===== config.mk =====
export PLATFORM = ihp-sg13g2
export DESIGN_NAME = ccsds_turbo_enc_asm_insert_flat
export DESIGN_NICKNAME = d
export VERILOG_FILES = /design/src/rtl/ccsds_turbo_enc_asm_insert_if.sv /design/src/rtl/ccsds_turbo_enc_asm_insert.sv /design/src/flat_wrapper.sv
export SDC_FILE = /design/constraint.sdc
export NUM_CORES = 1
export LEC_CHECK = 0
export BUFFER_PORTS_ARGS = -buffer_cell sg13g2_buf_2
export CAP_MARGIN = 15
export CORE_ASPECT_RATIO = 1.75
export CORE_MARGIN = 17
export CORE_UTILIZATION = 40
export CTS_CLUSTER_SIZE = 4
export DETAILED_ROUTE_END_ITERATION = 10
export PLACE_DENSITY = 0.66
export SYNTH_ARGS = -nofsm -noshare
export SYNTH_HDL_FRONTEND = slang
export SYNTH_SLANG_ARGS = --single-unit

===== constraint.sdc =====
create_clock -name iclk -period 1.7 [get_ports iclk]
set_input_delay 0.34 -clock iclk [delete_from_list [all_inputs] [get_ports iclk]]
set_output_delay 0.34 -clock iclk [all_outputs]
set_load 0.02 [all_outputs]

===== src/rtl/ccsds_turbo_enc_asm_insert_if.sv =====
// Serial stream bundle between the puncture stage and the ASM insertion stage:
// punctured codeword bits in, channel bits (ASM followed by codeword) out.
interface ccsds_turbo_enc_asm_insert_if;
    logic [1:0] icode;
    logic       isop;
    logic       ival;
    logic       ieop;
    logic       idat;
    logic       osop;
    logic       oval;
    logic       oeop;
    logic       odat;
    logic       oerr;

    modport master (
        output icode, isop, ival, ieop, idat,
        input  osop, oval, oeop, odat, oerr
    );

    modport slave (
        input  icode, isop, ival, ieop, idat,
        output osop, oval, oeop, odat, oerr
    );
endinterface


===== src/rtl/ccsds_turbo_enc_asm_insert.sv =====
// Prepends the rate-dependent attached sync marker to each punctured codeword,
// holding codeword bits in a circular bit buffer while the marker is sent.
module ccsds_turbo_enc_asm_insert #(
    parameter int pBUF_AW = 8
) (
    input  logic                              iclk,
    input  logic                              iresetn,
    input  logic                              iclkena,
    ccsds_turbo_enc_asm_insert_if.slave       bus
);

    localparam logic [1:0] cCODE_1by2 = 2'd0;
    localparam logic [1:0] cCODE_1by3 = 2'd1;
    localparam logic [1:0] cCODE_1by4 = 2'd2;
    localparam logic [1:0] cCODE_1by6 = 2'd3;

    typedef enum logic [1:0] {IDLE, ASM, DATA, TAIL} state_t;

    function automatic logic [191:0] asmWord(input logic [1:0] code);
        case (code)
            cCODE_1by2: asmWord = {128'd0, 64'h034776C7272895B0};
            cCODE_1by3: asmWord = {96'd0, 96'h25D5C0CE8990F6C9461BF79C};
            cCODE_1by4: asmWord = {64'd0, 128'h034776C7272895B0FCB88938D8D76A4F};
            default:    asmWord = 192'h25D5C0CE8990F6C9461BF79CDA2A3F31766F0936B9E40863;
        endcase
    endfunction

    function automatic logic [7:0] asmLen(input logic [1:0] code);
        case (code)
            cCODE_1by2: asmLen = 8'd64;
            cCODE_1by3: asmLen = 8'd96;
            cCODE_1by4: asmLen = 8'd128;
            cCODE_1by6: asmLen = 8'd192;
            default:    asmLen = 8'd192;
        endcase
    endfunction

    state_t               state_q, state_d;
    logic [7:0]           asmCnt_q, asmCnt_d;
    logic [1:0]           code_q, code_d;
    logic [pBUF_AW-1:0]   wp_q, wp_d, rp_q, rp_d;
    logic                 drop_q, drop_d;
    logic                 inFrame_q, inFrame_d;
    logic                 osop_q, osop_d, oval_q, oval_d, oeop_q, oeop_d;
    logic                 odat_q, odat_d, oerr_q, oerr_d;
    logic                 wrEn;
    logic [1:0]           rdEntry;
    logic [191:0]         newAsm, curAsm;
    logic [7:0]           newLen;
    logic [1:0]           mem_q [2**pBUF_AW];

    always_ff @(posedge iclk or negedge iresetn) begin
        if (!iresetn) begin
            state_q   <= IDLE;
            asmCnt_q  <= '0;
            code_q    <= '0;
            wp_q      <= '0;
            rp_q      <= '0;
            drop_q    <= 1'b0;
            inFrame_q <= 1'b0;
            osop_q    <= 1'b0;
            oval_q    <= 1'b0;
            oeop_q    <= 1'b0;
            odat_q    <= 1'b0;
            oerr_q    <= 1'b0;
        end else if (iclkena) begin
            state_q   <= state_d;
            asmCnt_q  <= asmCnt_d;
            code_q    <= code_d;
            wp_q      <= wp_d;
            rp_q      <= rp_d;
            drop_q    <= drop_d;
            inFrame_q <= inFrame_d;
            osop_q    <= osop_d;
            oval_q    <= oval_d;
            oeop_q    <= oeop_d;
            odat_q    <= odat_d;
            oerr_q    <= oerr_d;
        end
    end

    // Buffer entries carry the eop tag alongside the bit so the reader knows where the frame ends.
    always_ff @(posedge iclk) begin
        if (iclkena && wrEn) begin
            mem_q[wp_q] <= {bus.ieop, bus.idat};
        end
    end

    always_comb begin
        state_d   = state_q;
        asmCnt_d  = asmCnt_q;
        code_d    = code_q;
        wp_d      = wp_q;
        rp_d      = rp_q;
        drop_d    = drop_q;
        inFrame_d = inFrame_q;
        osop_d    = 1'b0;
        oval_d    = 1'b0;
        oeop_d    = 1'b0;
        odat_d    = 1'b0;
        oerr_d    = 1'b0;
        wrEn      = 1'b0;
        newAsm    = asmWord(bus.icode);
        newLen    = asmLen(bus.icode);
        curAsm    = asmWord(code_q);
        rdEntry   = mem_q[rp_q];

        // A rejected sop discards everything up to its own eop; the running frame is untouched.
        if (bus.ival) begin
            if (bus.isop && state_q == IDLE) begin
                wrEn      = 1'b1;
                drop_d    = 1'b0;
                inFrame_d = !bus.ieop;
                code_d    = bus.icode;
            end else if (bus.isop) begin
                oerr_d = 1'b1;
                drop_d = !bus.ieop;
            end else if (drop_q) begin
                if (bus.ieop) drop_d = 1'b0;
            end else if (inFrame_q) begin
                wrEn = 1'b1;
                if (bus.ieop) inFrame_d = 1'b0;
            end
        end
        if (wrEn) wp_d = wp_q + 1'b1;

        // The first marker bit is registered on the accept edge, so the counter starts at L-2.
        case (state_q)
            IDLE: begin
                if (bus.ival && bus.isop) begin
                    osop_d   = 1'b1;
                    oval_d   = 1'b1;
                    odat_d   = newAsm[newLen - 8'd1];
                    asmCnt_d = newLen - 8'd2;
                    state_d  = ASM;
                end
            end
            ASM: begin
                oval_d   = 1'b1;
                odat_d   = curAsm[asmCnt_q];
                asmCnt_d = asmCnt_q - 8'd1;
                if (asmCnt_q == 8'd0) state_d = DATA;
            end
            DATA: begin
                if (wp_q != rp_q) begin
                    oval_d = 1'b1;
                    odat_d = rdEntry[0];
                    oeop_d = rdEntry[1];
                    rp_d   = rp_q + 1'b1;
                    if (rdEntry[1]) state_d = TAIL;
                end
            end
            TAIL: state_d = IDLE;
            default: state_d = IDLE;
        endcase
    end

    assign bus.osop = osop_q;
    assign bus.oval = oval_q;
    assign bus.oeop = oeop_q;
    assign bus.odat = odat_q;
    assign bus.oerr = oerr_q;

endmodule


===== src/flat_wrapper.sv =====
// flat-port wrapper written by rule: the top's interface ports become plain ports
module ccsds_turbo_enc_asm_insert_flat 
#(
    parameter int pBUF_AW = 8
)
  (iclk, iresetn, iclkena, bus_icode, bus_isop, bus_ival, bus_ieop, bus_idat, bus_osop, bus_oval, bus_oeop, bus_odat, bus_oerr);
  ccsds_turbo_enc_asm_insert_if bus_i ();
  input  logic iclk;
  input  logic iresetn;
  input  logic iclkena;
  input wire logic [$bits(bus_i.icode)-1:0] bus_icode;
  input wire logic [$bits(bus_i.isop)-1:0] bus_isop;
  input wire logic [$bits(bus_i.ival)-1:0] bus_ival;
  input wire logic [$bits(bus_i.ieop)-1:0] bus_ieop;
  input wire logic [$bits(bus_i.idat)-1:0] bus_idat;
  output wire logic [$bits(bus_i.osop)-1:0] bus_osop;
  output wire logic [$bits(bus_i.oval)-1:0] bus_oval;
  output wire logic [$bits(bus_i.oeop)-1:0] bus_oeop;
  output wire logic [$bits(bus_i.odat)-1:0] bus_odat;
  output wire logic [$bits(bus_i.oerr)-1:0] bus_oerr;
  assign bus_i.icode = bus_icode;
  assign bus_i.isop = bus_isop;
  assign bus_i.ival = bus_ival;
  assign bus_i.ieop = bus_ieop;
  assign bus_i.idat = bus_idat;
  assign bus_osop = bus_i.osop;
  assign bus_oval = bus_i.oval;
  assign bus_oeop = bus_i.oeop;
  assign bus_odat = bus_i.odat;
  assign bus_oerr = bus_i.oerr;
  ccsds_turbo_enc_asm_insert #(.pBUF_AW(pBUF_AW)) u_core (.iclk(iclk), .iresetn(iresetn), .iclkena(iclkena), .bus(bus_i));
endmodule

* Word level (Yosys, flattened, before mapping)
Memories as Yosys holds them, arrays and structs flattened.
Index checks and enable logic that the tools add are counted.
** Storage, ports and cells
- Register bits :: 35
- RAM bits :: 512
- Bits of input ports :: 9
- Output and inout port bits :: 5
- Word-level logic and storage cells :: 92
- Memories :: 1
** Operators by class
- Add/subtract/negate cells :: 5
- Magnitude comparators :: 2
- Eq/ne operators :: 15
- Multiplexer cells :: 41
- Reductions and logical operators :: 16
** Memory list
- u_core.mem_q :: depth 256, bits a word 2, rd ports 1, clocked after Yosys merged registers in 0, wr ports 1, RTL line ccsds_turbo_enc_asm_insert.sv:50 : logic [1:0] mem_q [2**pBUF_AW];
** Operator list (number)
- $pmux W190 S3 :: 2
- $pmux W8 S4 :: 1
- $mux W1 :: 27
- $lt A8 B9 Y1 const B :: 2
- $add A8 B1 Y8 const B :: 2
- $bmux W1 S8 :: 2
- $pmux W8 S2 :: 1
- $sub A8 B1 Y8 const B :: 2
- $eq A2 B2 Y1 const B :: 5
- $reduce_and A3 Y1 :: 3
- $logic_not A8 Y1 :: 1
- $mux W2 :: 4
- $mux W8 :: 1
- $ne A2 B1 Y1 const B :: 4
- $ne A8 B8 Y1 :: 1
- $pmux W2 S4 :: 1
- $sub A8 B2 Y8 const B :: 1
- $eq A2 B1 Y1 const B :: 3
- $logic_not A2 Y1 :: 3
- $pmux W1 S3 :: 2
- $reduce_and A5 Y1 :: 1
- $ne A2 B2 Y1 const B :: 2
- $reduce_and A2 Y1 :: 2
- $reduce_and A4 Y1 :: 1
- 3 further kinds :: 5

* Depth between registers and ports, before layout
Gate-level depths: netlist of run 1.
- Word-level depth :: 8
- Gate-level depth with buffers :: 12
- Mapped depth without buffers :: 8

* Least setup slack after synthesis of run 1
OpenSTA, ideal clock, no wires.
- Path kind :: input-to-reg
- Start point :: in bus_isop
- End point :: mem u_core.mem_q[96][0]
- Setup time :: 0.118 ns
- Arrival :: 1.429 ns
- Data required time :: 1.582 ns
- Slack :: 0.153 ns
- Stages on the path :: 11
- Path buffers :: 4
- Cell sequence :: buf_2 or3_1 a21oi_2 buf_8 nor2b_2 nand2_2 nor2_1 buf_8 buf_8 nand2_2 mux2_1
** On the way
- Cells in the longest elaborated chain, start to end :: 6
- Elaborated cells on any way between the ends :: 7
- Classes of those cells :: mux: 5; reduce/logical: 2
** Ends and longest elaborated chain
- start, declared :: RTL line flat_wrapper.sv:12 : input wire logic [$bits(bus_i.isop)-1:0] bus_isop;
- $mux W1 or $logic_and A1 B1 Y1 (tied branches) :: RTL line ccsds_turbo_enc_asm_insert.sv:115, ccsds_turbo_enc_asm_insert.sv:110
- $mux W1 (*) :: RTL line ccsds_turbo_enc_asm_insert.sv:110 : if (bus.isop && state_q == IDLE) begin
- $mux W1 (*) :: RTL line ccsds_turbo_enc_asm_insert.sv:109 : if (bus.ival) begin
- $logic_and A1 B1 Y1 (*) :: RTL line ccsds_turbo_enc_asm_insert.sv:84 : if (iclkena && wrEn) begin
- $mux W1 (*) :: RTL line ccsds_turbo_enc_asm_insert.sv:84
- $mux W1 (implied by the code) (*) :: RTL line ccsds_turbo_enc_asm_insert.sv:85 : mem_q[wp_q] <= {bus.ieop, bus.idat};
- end, declared :: RTL line ccsds_turbo_enc_asm_insert.sv:50
Every way passes the cells marked *; elsewhere a longest branch is shown, timed or not.

* Worst setup path after layout of run 1
- Start point :: reg u_core.rp_q[1]
- End point :: reg u_core.oeop_q, in the netlist u_core.bus.oeop
** On the way
- Cells in the longest elaborated chain, start to end :: 3
- Elaborated cells on any way between the ends :: 4
- Classes of those cells :: eq/ne: 1; mux: 2; memory: 1
** Ends and longest elaborated chain
- start, declared :: RTL line ccsds_turbo_enc_asm_insert.sv:41 : logic [pBUF_AW-1:0] wp_q, wp_d, rp_q, rp_d;
- start signal, assigned :: RTL line ccsds_turbo_enc_asm_insert.sv:71 : rp_q <= rp_d;
- $mem_v2 Z256 W2 or $ne A8 B8 Y1 (tied branches)
- $mux W1 (*) :: RTL line ccsds_turbo_enc_asm_insert.sv:145 : if (wp_q != rp_q) begin
- $mux W1 (*) :: RTL line ccsds_turbo_enc_asm_insert.sv:128 : case (state_q)
- end signal, assigned :: RTL line ccsds_turbo_enc_asm_insert.sv:76 : oeop_q <= oeop_d;
- end, declared :: RTL line ccsds_turbo_enc_asm_insert.sv:44 : logic osop_q, osop_d, oval_q, oval_d, oeop_q, oeop_d;
Marks and branches as above.
A chain may end at the register's enable or synchronous reset.

==> qor.csv, run 1 <==
stage,metric,value,unit
status,status,"complete, but fails checks",
status,failing checks,"fanout limit, setup timing",
clock_network,Skew-Pair Late Insertion Delay,390,ps
pwr,Internal,0.03575,W
yosys,"Cell Area, Synth",50840,sq um
yosys,Mapped Avg Cell Area,23.20,sq um
yosys,Synth Instances,2192,
global_route,initial antenna violation count,0,
pwr,sequential power share,0.417,
sta,"Hold Vio Cnt, Final",0,
sta,crit share post-route,1.037,
setup_path,crit path max fanout,7,
final_layout,final net count,3133,
floorplan,num rows,124,
yosys,synth cell count leaders,"dfrbpq_1 (547), mux2_1 (546), nand2_1 (227), mux4_1 (123), buf_1 (104)",
drt,via count,19911,
drt,Post-Route WL,110.9,mm
floorplan,# IOs,14,
floorplan,Core Box Area,126000,sq um
global_route,GRT overflow,0,
placement,Port Buffer Count,13,
sta,Final Skew,15.92,ps
drt,initial drt markers,1432,
placement,Final GP Congestion,0.4741,
clock_network,clock transition at the registers of the reported paths,20,ps
drt,Wirelength per Cell,35.41,um
yosys,"Seq/Total Area, Yosys",0.5270,
sta,max-fanout violation count,1,
floorplan,Die Width,303.5,um
setup_path,Setup crit end kind,register,
pwr,clock group share of total power,0.511,
final_layout,fin area,66400,sq um
sta,Slew @ Worst Pin,383.2,ps
placement,placed wire-length estimate,84.30,mm
yosys,largest cells by area after synthesis,"dfrbpq_1 (53%), mux2_1 (19%), mux4_1 (9.2%), nand2_1 (3.2%), buf_8 (2.1%)",
global_route,first-pass GRT wire length,163.1,mm
drt,DRT Pass-1 Iters,4,
floorplan,Well-Tap Cells,0,
clock_network,H-tree Lvls,5,
yosys,"area leader, netlist",dfrbpq_1,
clock_network,CTS root buf,buf_16,
drt,routed wl Metal3,39.10,mm
run,Max-Cap Viols,0,
global_route,vias in the first global route,20397,
sta,FMAX,0.5672,GHz
sta,Pins Over Slew Limit,0,
pwr,P_leak,4314,nW
sta,Slew headroom,0.8472,
sta,RSZ-0062 raised after global routing,yes,
global_route,largest net degree at the start of global routing,17,
setup_path,Worst EP required,1960,ps
placement,Post-DP Area,56900,sq um
pwr,switching share of total power,0.1839,
yosys,"count leader, synth",dfrbpq_1,
hold_path,type of the worst min-delay path,input port to register,
floorplan,Die H,505.6,um
setup_path,critical path launch point type,register,
floorplan,Initial Utilization,0.4036,
floorplan,DIE AREA,153500,sq um
pwr,Tot Pwr,0.04381,W
drt,Remaining DRCs,0,
yosys,post-synth cell types,38,
sta,Final min period,1763,ps
pwr,pwr/cell area,659.9,nW/um^2
final_layout,fraction of layout cells with a size suffix above 1,0.1746,
setup_path,Setup CP Type,register to register,
final_layout,post-layout util,0.5270,
global_route,GRT Total Usage,0.09307,
sta,setup TNS,-150.4,ps
drt,Detail Route Metal4 WL,6.508,mm
sta,# setup viols final,3,
sta,final setup margin,-63.18,ps
clock_network,Num CTS Buffers,186,
yosys,Synth top area share,0.5270,
clock_network,CTS tree,built,
setup_path,Reg2Reg Setup Slack,-60,ps
final_layout,n_diodes,0,
setup_path,critical path arrival,2020,ps
drt,post-DR vias/cell,6.357,
drt,DRT Metal2 WL,65.25,mm
pwr,maximum vdd drop,22.67,mV
yosys,Seq cells post-synth,547,
final_layout,Layout area overhead,30.59,%
pwr,logic gate share of total power,0.072,
clock_network,clk sinks,547,
yosys,Ys Warns,1,
yosys,"Top FF cell, synth",dfrbpq_1,
drt,"antenna viol nets, final",0,
pwr,Psw,0.008058,W
clock_network,clock buffer depth,4,
## timing repair
| action | in CTS | in global routing |
|---|---|---|
| setup endpoints to repair | 12 | 25 |
| setup buffers | 1 | 20 |
| hold buffers | 0 | 0 |
| pin swaps | 17 | 20 |
| gates resized for setup | 49 | 21 |
## flip-flops by register name (all words and copies together) (netlist names)
name              cells
u_core.asmCnt_q       8
u_core.bus.odat       1
u_core.bus.oeop       1
u_core.bus.oerr       1
u_core.bus.osop       1
u_core.bus.oval       1
u_core.code_q         2
u_core.drop_q         1
u_core.inFrame_q      1
u_core.mem_q        512
u_core.rp_q           8
u_core.state_q        2
u_core.wp_q           8
## cell families (layout without fill, tap and decap cells)
group                     count (synthesis)  count (layout)  share of synthesized area
DFF                                     547             547                     0.5270
AOI/OAI and AO/OA                       153             153                    0.03060
muxes                                   669             669                     0.2870
and+or+nand+nor                         546             546                    0.09214
xor gates and xnor gates                 30              30                   0.008565
other                                     1             512                  0.0001427
buffers and inverters                   246             675                    0.05449
## layout make-up
| type | count | area (sq um) |
|---|---|---|
| sequential | 547 | 26800 |
| tie | 512 | 3716 |
| inverter | 24 | 141.5 |
| clock inverter | 1 | 5.443 |
| clock buffer | 195 | 8845 |
| fill | 6402 | 59600 |
| timing repair buffer | 455 | 5479 |
| multi-input combinational | 1398 | 21410 |
## power by group through the flow
stage	Sequential, W	Combinational, W	Clock (W)
2_1_floorplan	0.0182	0.00205	0
4_1_cts	0.0183	0.00309	0.0224
5_1_grt	0.0183	0.00342	0.0230
3_3_place_gp	0.0184	0.00298	0
6_report	0.0183	0.00315	0.0224
3_5_place_dp	0.0184	0.00305	0
## critical path: stages, from the launching register on
cell and delay [ps]:
dfrbpq_2 210, buf_16 100, buf_1 80, buf_2 80, mux4_1 210, nand3_1 50, nand2_2 70, nor4_2 310
a221oi_1 220, nor2b_2 90, or4_1 140, o21ai_1 70
## worst paths after layout
kind                            cells past startpoint             from                to
max in group asynchronous                           3          iresetn  u_core.code_q[0]
worst max-delay path                               11   u_core.rp_q[1]   u_core.bus.oeop
worst max register to register                     11   u_core.rp_q[1]   u_core.bus.oeop
min in group asynchronous                           1          iresetn    u_core.wp_q[5]
worst min register to register                      2  u_core.bus.oerr   u_core.bus.oerr
worst min-delay path                                3     bus_icode[0]  u_core.code_q[0]
## per-stage QoR
stage                     setup slack (ps)  hold WS (ps)  std cells
after floorplan                      153.4         275.7       2703
after global placement              -214.1         285.0       2914
after detailed placement            -465.6         285.9       2918
after CTS                           -51.37         72.74       3114
after global routing                -123.0         92.34       3132
final                               -63.18         156.7       3132
## cell usage in the layout (no fill, tap or decap), types with 3 or more instances in the layout
cell type	n
buf_16	209
nor2_2	5
a221oi_1	15
and2_1	10
nand3_1	28
a21o_1	7
mux2_1	542
nand4_1	7
inv_1	21
a22oi_1	31
tiehi	512
xnor2_1	18
nor4_2	8
inv_2	3
mux2_2	4
dfrbpq_1	545
mux4_1	123
nor3_2	6
nand2_1	222
buf_8	74
nand3b_1	5
nor4_1	5
nor3_1	16
buf_4	34
nor2b_2	3
o21ai_1	67
buf_2	104
nor2b_1	23
or2_1	12
nor2_1	73
xor2_1	12
nand2b_1	27
a21oi_1	31
buf_1	229
nand2_2	90
## metal layers
metal / GRT usage / vias up / share of wire
Metal5: 0 / - / 0.00035
Metal4: 0.006688 / 6 / 0.059
Metal3: 0.1169 / 741 / 0.35
Metal2: 0.2651 / 9419 / 0.59
Metal1: - / 9745 / -
Note: power is estimated with default switching activity, not from simulation.
==> run 2: changes to the inputs <==
--- a/config.mk
+++ b/config.mk
@@ -8,7 +8,7 @@
 export BUFFER_PORTS_ARGS = -buffer_cell sg13g2_buf_2
 export CAP_MARGIN = 15
 export CORE_ASPECT_RATIO = 1.75
-export CORE_MARGIN = 17
+export CORE_MARGIN = 20
 export CORE_UTILIZATION = 40
 export CTS_CLUSTER_SIZE = 4
 export DETAILED_ROUTE_END_ITERATION = 10
==> run 2 against run 1 <==
The flow still finishes with violations (fanout limit, setup timing); cell count is 0.29% lower; worst setup slack worse by 120 ps; sequential cell count is the same; hold slack improved by 0.55 ps; first-iteration DRC count decreased by 4.6%; critical path type unchanged; critical endpoint is now u_core.bus.odat; highest routed layer unchanged.
==> qor.csv, run 2 (synthesized netlist as in run 1, its figures left out) <==
stage,metric,value,unit,change
status,status,"complete, but fails checks",,
status,failing checks,"fanout limit, setup timing",,
final_layout,area of the multi-input gates,21360,sq um,-0.23%
pwr,P_leak,4348,nW,+0.79%
placement,worst slack at placement,-492.5,ps,-26.90 ps
clock_network,clock buffer depth,4,,unchanged
drt,post-DR vias/cell,6.420,,+0.98%
sta,Final Skew,15.62,ps,-0.3002 ps
placement,placed wire-length estimate,85.19,mm,+1.1%
drt,via count,20049,,+0.69%
clock_network,CTS root buf,buf_16,,
sta,RSZ-0062 raised after global routing,yes,,
sta,max-fanout violation count,1,,unchanged
sta,"Hold Vio Cnt, Final",0,,unchanged
drt,Remaining DRCs,0,,unchanged
floorplan,Initial Utilization,0.4028,,-0.0007194
floorplan,num rows,124,,unchanged
global_route,GRT Total Usage,0.09157,,-0.001503
sta,Final min period,1886,ps,+123.2 ps
clock_network,clk sinks,547,,unchanged
final_layout,Reg area,26800,sq um,about the same
hold_path,type of the worst min-delay path,input port to async pin,,
sta,final setup margin,-186.4,ps,-123.2 ps
final_layout,post-layout util,0.5234,,-0.003613
sta,FMAX,0.5301,GHz,-6.5%
global_route,GRT overflow,0,,unchanged
setup_path,critical path launch point type,register,,
setup_path,Setup CP Type,register to register,,
floorplan,Die Width,309.5,um,+2.0%
drt,"antenna viol nets, final",0,,unchanged
placement,Final GP Congestion,0.5006,,+5.6%
final_layout,Largest register FFs,512,,unchanged
final_layout,n_diodes,0,,unchanged
setup_path,crit path max fanout,8,,+1
clock_network,H-tree Lvls,5,,unchanged
final_layout,fraction of layout cells with a size suffix above 1,0.1707,,-0.003980
global_route,first-pass GRT wire length,164.5,mm,+0.90%
sta,Slew headroom,0.8482,,+0.0009970
pwr,pwr/cell area,662.5,nW/um^2,+0.39%
global_route,largest net degree at the start of global routing,17,,unchanged
sta,Hold Worst Slack,157.3,ps,+0.5530 ps
final_layout,final net count,3124,,-0.29%
final_layout,Layout area overhead,29.92,%,
setup_path,Setup crit end kind,register,,
final_layout,most frequent cells in the layout,"mux2_1 (545), dfrbpq_1 (544), tiehi (512), buf_1 (227), nand2_1 (224)",,
clock_network,Num CTS Buffers,186,,unchanged
drt,initial drt markers,1366,,-4.6%
global_route,initial antenna violation count,0,,unchanged
drt,Post-Route WL,112.1,mm,+1.1%
drt,Wirelength per Cell,35.90,um,+1.4%
floorplan,# IOs,14,,unchanged
sta,Pins Over Slew Limit,0,,unchanged
run,Max-Cap Viols,0,,unchanged
floorplan,Die H,511.6,um,+1.2%
floorplan,DIE AREA,158400,sq um,+3.2%
clock_network,Skew-Pair Late Insertion Delay,400,ps,about the same
setup_path,critical path arrival,2150,ps,+130 ps
global_route,vias in the first global route,20307,,-0.44%
clock_network,hold_buf cts,0,,unchanged
final_layout,Biggest register,u_core.mem_q,,
sta,# setup viols final,3,,unchanged
drt,DRT Pass-1 Iters,5,,+1
pwr,maximum vdd drop,27.20,mV,+20%
final_layout,# fillers,6402,,unchanged
floorplan,Well-Tap Cells,0,,unchanged
placement,Port Buffer Count,13,,unchanged
setup_path,worst-case reg-to-reg path depth,11,,unchanged
clock_network,CTS tree,built,,
setup_path,Worst EP required,1960,ps,about the same
clock_network,clock transition at the registers of the reported paths,20,ps,about the same
final_layout,"commonest non-fill, non-tap cell in the layout",mux2_1,,
sta,crit share post-route,1.110,,+0.07246
sta,Slew @ Worst Pin,380.7,ps,-2.502 ps
floorplan,Core Box Area,126200,sq um,+0.18%
-- run 2: cell types whose count changed in the layout (fill, tap and decap cells not counted), sizes merged --
cell and delta:
buf -9
-- run 2: repair_timing --
| action | CTS | global route |
|---|---|---|
| pin swaps | 11 | 14 |
| endpoints found under the setup margin | 8 | 44 |
| resized for setup | 26 | 32 |
| setup buffers | 4 | 11 |
-- run 2: final timing paths --
path                                  from          endpoint  slack, ps
min in group iclk             bus_icode[0]  u_core.code_q[0]        160
hold reg to reg            u_core.bus.oerr   u_core.bus.oerr        290
setup / recovery            u_core.rp_q[0]   u_core.bus.odat       -190
max in group asynchronous          iresetn    u_core.rp_q[0]       1040
hold / removal                     iresetn   u_core.bus.osop        160
setup reg to reg            u_core.rp_q[0]   u_core.bus.odat       -190
-- run 2: report_power, final --
group	internal, W	total [W]	switching [W]
Clock	0.0166	0.0223	0.00572
Combinational	0.00115	0.00317	0.00202
Sequential	0.0180	0.0183	0.000278
Total	0.0357	0.0438	0.00801
-- run 2: critical path, stage by stage (launching register included) --
cell and delay [ps]:
dfrbpq_2 250, buf_8 110, buf_16 80, buf_16 70, mux4_1 210, nor2b_2 120, a21oi_2 40, a221oi_1 360
o21ai_1 130, o21ai_1 150, nand4_1 160, nand3_1 60
-- run 2: area by class of cell --
type                       instances  share of cell area
multi-input combinational       1398              0.3233
timing repair buffer             446             0.07858
tie                              512             0.05625
sequential                       547              0.4057
clock inverter                     1          0.00008240
clock buffer                     195              0.1339
inverter                          24            0.002115
-- run 2: routing by layer --
layer / vias up / track usage / routed length [um]
Metal2: 9529 / 0.2552 / 65510
Metal3: 765 / 0.1161 / 39210
Metal1: 9746 / - / -
Metal5: - / 0 / 55
Metal4: 9 / 0.007974 / 7335
-- run 2: stage by stage --
| step | instance area (sq um) | power (W) | TNS, ps | cells |
|---|---|---|---|---|
| floorplan | 54550 | 0.02023 | 0 | 2703 |
| global placement | 56660 | 0.02140 | -8742 | 2912 |
| detailed placement | 56660 | 0.02146 | -10730 | 2912 |
| CTS | 65770 | 0.04373 | -491.7 | 3112 |
| global route | 66060 | 0.04470 | -765.9 | 3123 |
| finish | 66060 | 0.04376 | -542.7 | 3123 |
==> run 3: changes to the inputs <==
--- a/config.mk
+++ b/config.mk
@@ -8,7 +8,6 @@
 export BUFFER_PORTS_ARGS = -buffer_cell sg13g2_buf_2
 export CAP_MARGIN = 15
 export CORE_ASPECT_RATIO = 1.75
-export CORE_MARGIN = 20
 export CORE_UTILIZATION = 40
 export CTS_CLUSTER_SIZE = 4
 export DETAILED_ROUTE_END_ITERATION = 10
==> run 3 against run 2 <==
The run still ends with fanout limit, setup timing unresolved; sequential cell count unchanged; clock power about the same; cell count about the same; via count up 0.73%; global-route usage up 0.49 points; core utilization up 0.15 points; worst setup slack better by 140 ps; clock skew up 8.9 ps; clock-buffer cell count unchanged; critical path depth unchanged; non-clock buffer count up 2.
==> qor.csv, run 3 (synthesized netlist as in run 1, its figures left out) <==
stage,metric,value,unit,change
setup_path,Critical Path Max Stage Delay,290,ps,-70 ps
drt,Wirelength per Cell,36.69,um,+2.2%
sta,max-fanout violation count,1,,unchanged
status,status,"complete, but fails checks",,
global_route,GRT overflow,0,,unchanged
sta,Slew @ Worst Pin,425.1,ps,+44.46 ps
status,failing checks,"fanout limit, setup timing",,
floorplan,Well-Tap Cells,0,,unchanged
global_route,initial antenna violation count,0,,unchanged
sta,Slew headroom,0.8305,,-0.01773
drt,post-DR vias/cell,6.462,,+0.66%
final_layout,post-layout util,0.5249,,+0.001525
hold_path,type of the worst min-delay path,input port to register,,
setup_path,Most common cell on crit path,buf_8,,
drt,Post-Route WL,114.7,mm,+2.3%
final_layout,# fillers,6454,,+0.81%
setup_path,crit path max fanout,7,,-1
sta,crit share post-route,1.024,,-0.08529
final_layout,fraction of layout cells with a size suffix above 1,0.1728,,+0.002131
setup_path,Setup CP Type,register to register,,
drt,Detail Route Metal4 WL,7.890,mm,+7.6%
floorplan,Die H,506.6,um,-0.98%
sta,final setup margin,-41.37,ps,+145.0 ps
final_layout,final net count,3126,,+0.064%
sta,Final min period,1741,ps,-145.0 ps
setup_path,family with the most delay on the worst path,buffers and inverters,,
clock_network,Num CTS Buffers,186,,unchanged
placement,Port Buffer Count,13,,unchanged
setup_path,Setup crit end kind,register,,
sta,RSZ-0062 raised after global routing,yes,,
floorplan,Die Width,304.5,um,-1.6%
final_layout,Layout area overhead,30.07,%,
sta,"Hold Vio Cnt, Final",0,,unchanged
floorplan,Core Box Area,126000,sq um,-0.18%
final_layout,Biggest register,u_core.mem_q,,
setup_path,Worst EP required,1960,ps,about the same
setup_path,Buf/Inv on CP,5,,+2
final_layout,Largest register FFs,512,,unchanged
floorplan,DIE AREA,154300,sq um,-2.6%
placement,placed wire-length estimate,87.85,mm,+3.1%
drt,via count,20195,,+0.73%
clock_network,clk sinks,547,,unchanged
drt,"antenna viol nets, final",0,,unchanged
pwr,maximum vdd drop,20.33,mV,-25%
sta,Hold Worst Slack,146.5,ps,-10.72 ps
setup_path,worst-path cell chain,"buf_8, buf_16, buf_8, buf_8, mux4_1, nor2b_2, nor4_2, buf_2, o21ai_1, or4_1, o21ai_1",,
drt,DRT Metal2 WL,67.57,mm,+3.2%
clock_network,clock buffer depth,4,,unchanged
global_route,first-pass GRT wire length,167.3,mm,+1.7%
drt,routed wl Metal3,39.13,mm,-0.21%
pwr,P_leak,4322,nW,-0.60%
sta,# setup viols final,3,,unchanged
setup_path,critical path launch point type,register,,
pwr,Tot Pwr,0.04376,W,about the same
final_layout,most frequent cells in the layout,"mux2_1 (544), dfrbpq_1 (543), tiehi (512), buf_1 (230), nand2_1 (224)",,
clock_network,Skew-Pair Late Insertion Delay,410,ps,about the same
clock_network,H-tree Lvls,5,,unchanged
drt,DRT Pass-1 Iters,5,,unchanged
setup_path,CP max stage cell,mux4_1,,
sta,Final Skew,24.48,ps,+8.854 ps
clock_network,CTS tree,built,,
floorplan,num rows,124,,unchanged
setup_path,Reg2Reg Setup Slack,-40,ps,+140 ps
floorplan,# IOs,14,,unchanged
clock_network,clock transition at the registers of the reported paths,20,ps,about the same
drt,initial drt markers,1585,,+16%
run,Max-Cap Viols,0,,unchanged
global_route,vias in the first global route,20408,,+0.50%
drt,Remaining DRCs,0,,unchanged
sta,FMAX,0.5743,GHz,+8.3%
sta,Pins Over Slew Limit,0,,unchanged
final_layout,n_diodes,0,,unchanged
pwr,pwr/cell area,661.7,nW/um^2,-0.11%
final_layout,"commonest non-fill, non-tap cell in the layout",mux2_1,,
placement,Final GP Congestion,0.4757,,-5.0%
floorplan,Initial Utilization,0.4036,,+0.0007194
setup_path,critical path arrival,2000,ps,-150 ps
clock_network,CTS root buf,buf_16,,
global_route,GRT Total Usage,0.09651,,+0.004943
global_route,largest net degree at the start of global routing,17,,unchanged
[run 3: path summary, 6_finish.rpt]
path,start,endpoint,depth (start not counted)
min in group asynchronous,iresetn,u_core.drop_q,1
min,bus_icode[0],u_core.code_q[0],3
min reg2reg,u_core.bus.oerr,u_core.bus.oerr,2
max reg2reg,u_core.rp_q[0],u_core.bus.oeop,11
max in group asynchronous,iresetn,u_core.asmCnt_q[6],3
max,u_core.rp_q[0],u_core.bus.oeop,11
[run 3: metal layers]
metal	track usage	part of all wire	vias up
Metal5	0.0001108	0.00069	-
Metal4	0.01106	0.069	8
Metal3	0.1171	0.34	782
Metal1	-	-	9752
Metal2	0.2752	0.59	9653
[run 3: per-stage QoR]
step / cells / setup TNS [ps] / cell area [sq um] / setup WS (ps)
2_1_floorplan: 2703 / 0 / 54550 / 153.4
3_3_place_gp: 2910 / -11310 / 56740 / -287.0
3_5_place_dp: 2910 / -16480 / 56740 / -272.5
4_1_cts: 3115 / -222.7 / 65940 / -60.19
5_1_grt: 3125 / -568.8 / 66130 / -114.9
6_report: 3125 / -94.32 / 66130 / -41.37
[run 3: where the power goes]
group	switching [W]	internal, W	total, W
Clock	0.00572	0.0166	0.0223
Sequential	0.000273	0.0180	0.0183
Combinational	0.00202	0.00114	0.00317
[run 3: what timing repair did]
item / in CTS / in global routing
setup buffers: 9 / 10
setup endpoints to repair: 17 / 80
hold buffers: 0 / 0
gates resized for setup: 28 / 27
pin swaps: 13 / 12
[run 3: area by class of cell]
type	instances	area, sq um	area share
Sequential cell	547	26800	0.4053
Multi-Input combinational cell	1398	21370	0.3231
Clock buffer	195	8845	0.1337
Timing Repair Buffer	448	5249	0.07937
Tie cell	512	3716	0.05619
Inverter	24	143.3	0.002167
Clock inverter	1	5.443	0.00008231
[run 3: worst min-delay path, delay by kind of cell]
family	cells	cell delay, ps
compound gates	1	40
buf+inv	1	80
simple gates	1	40
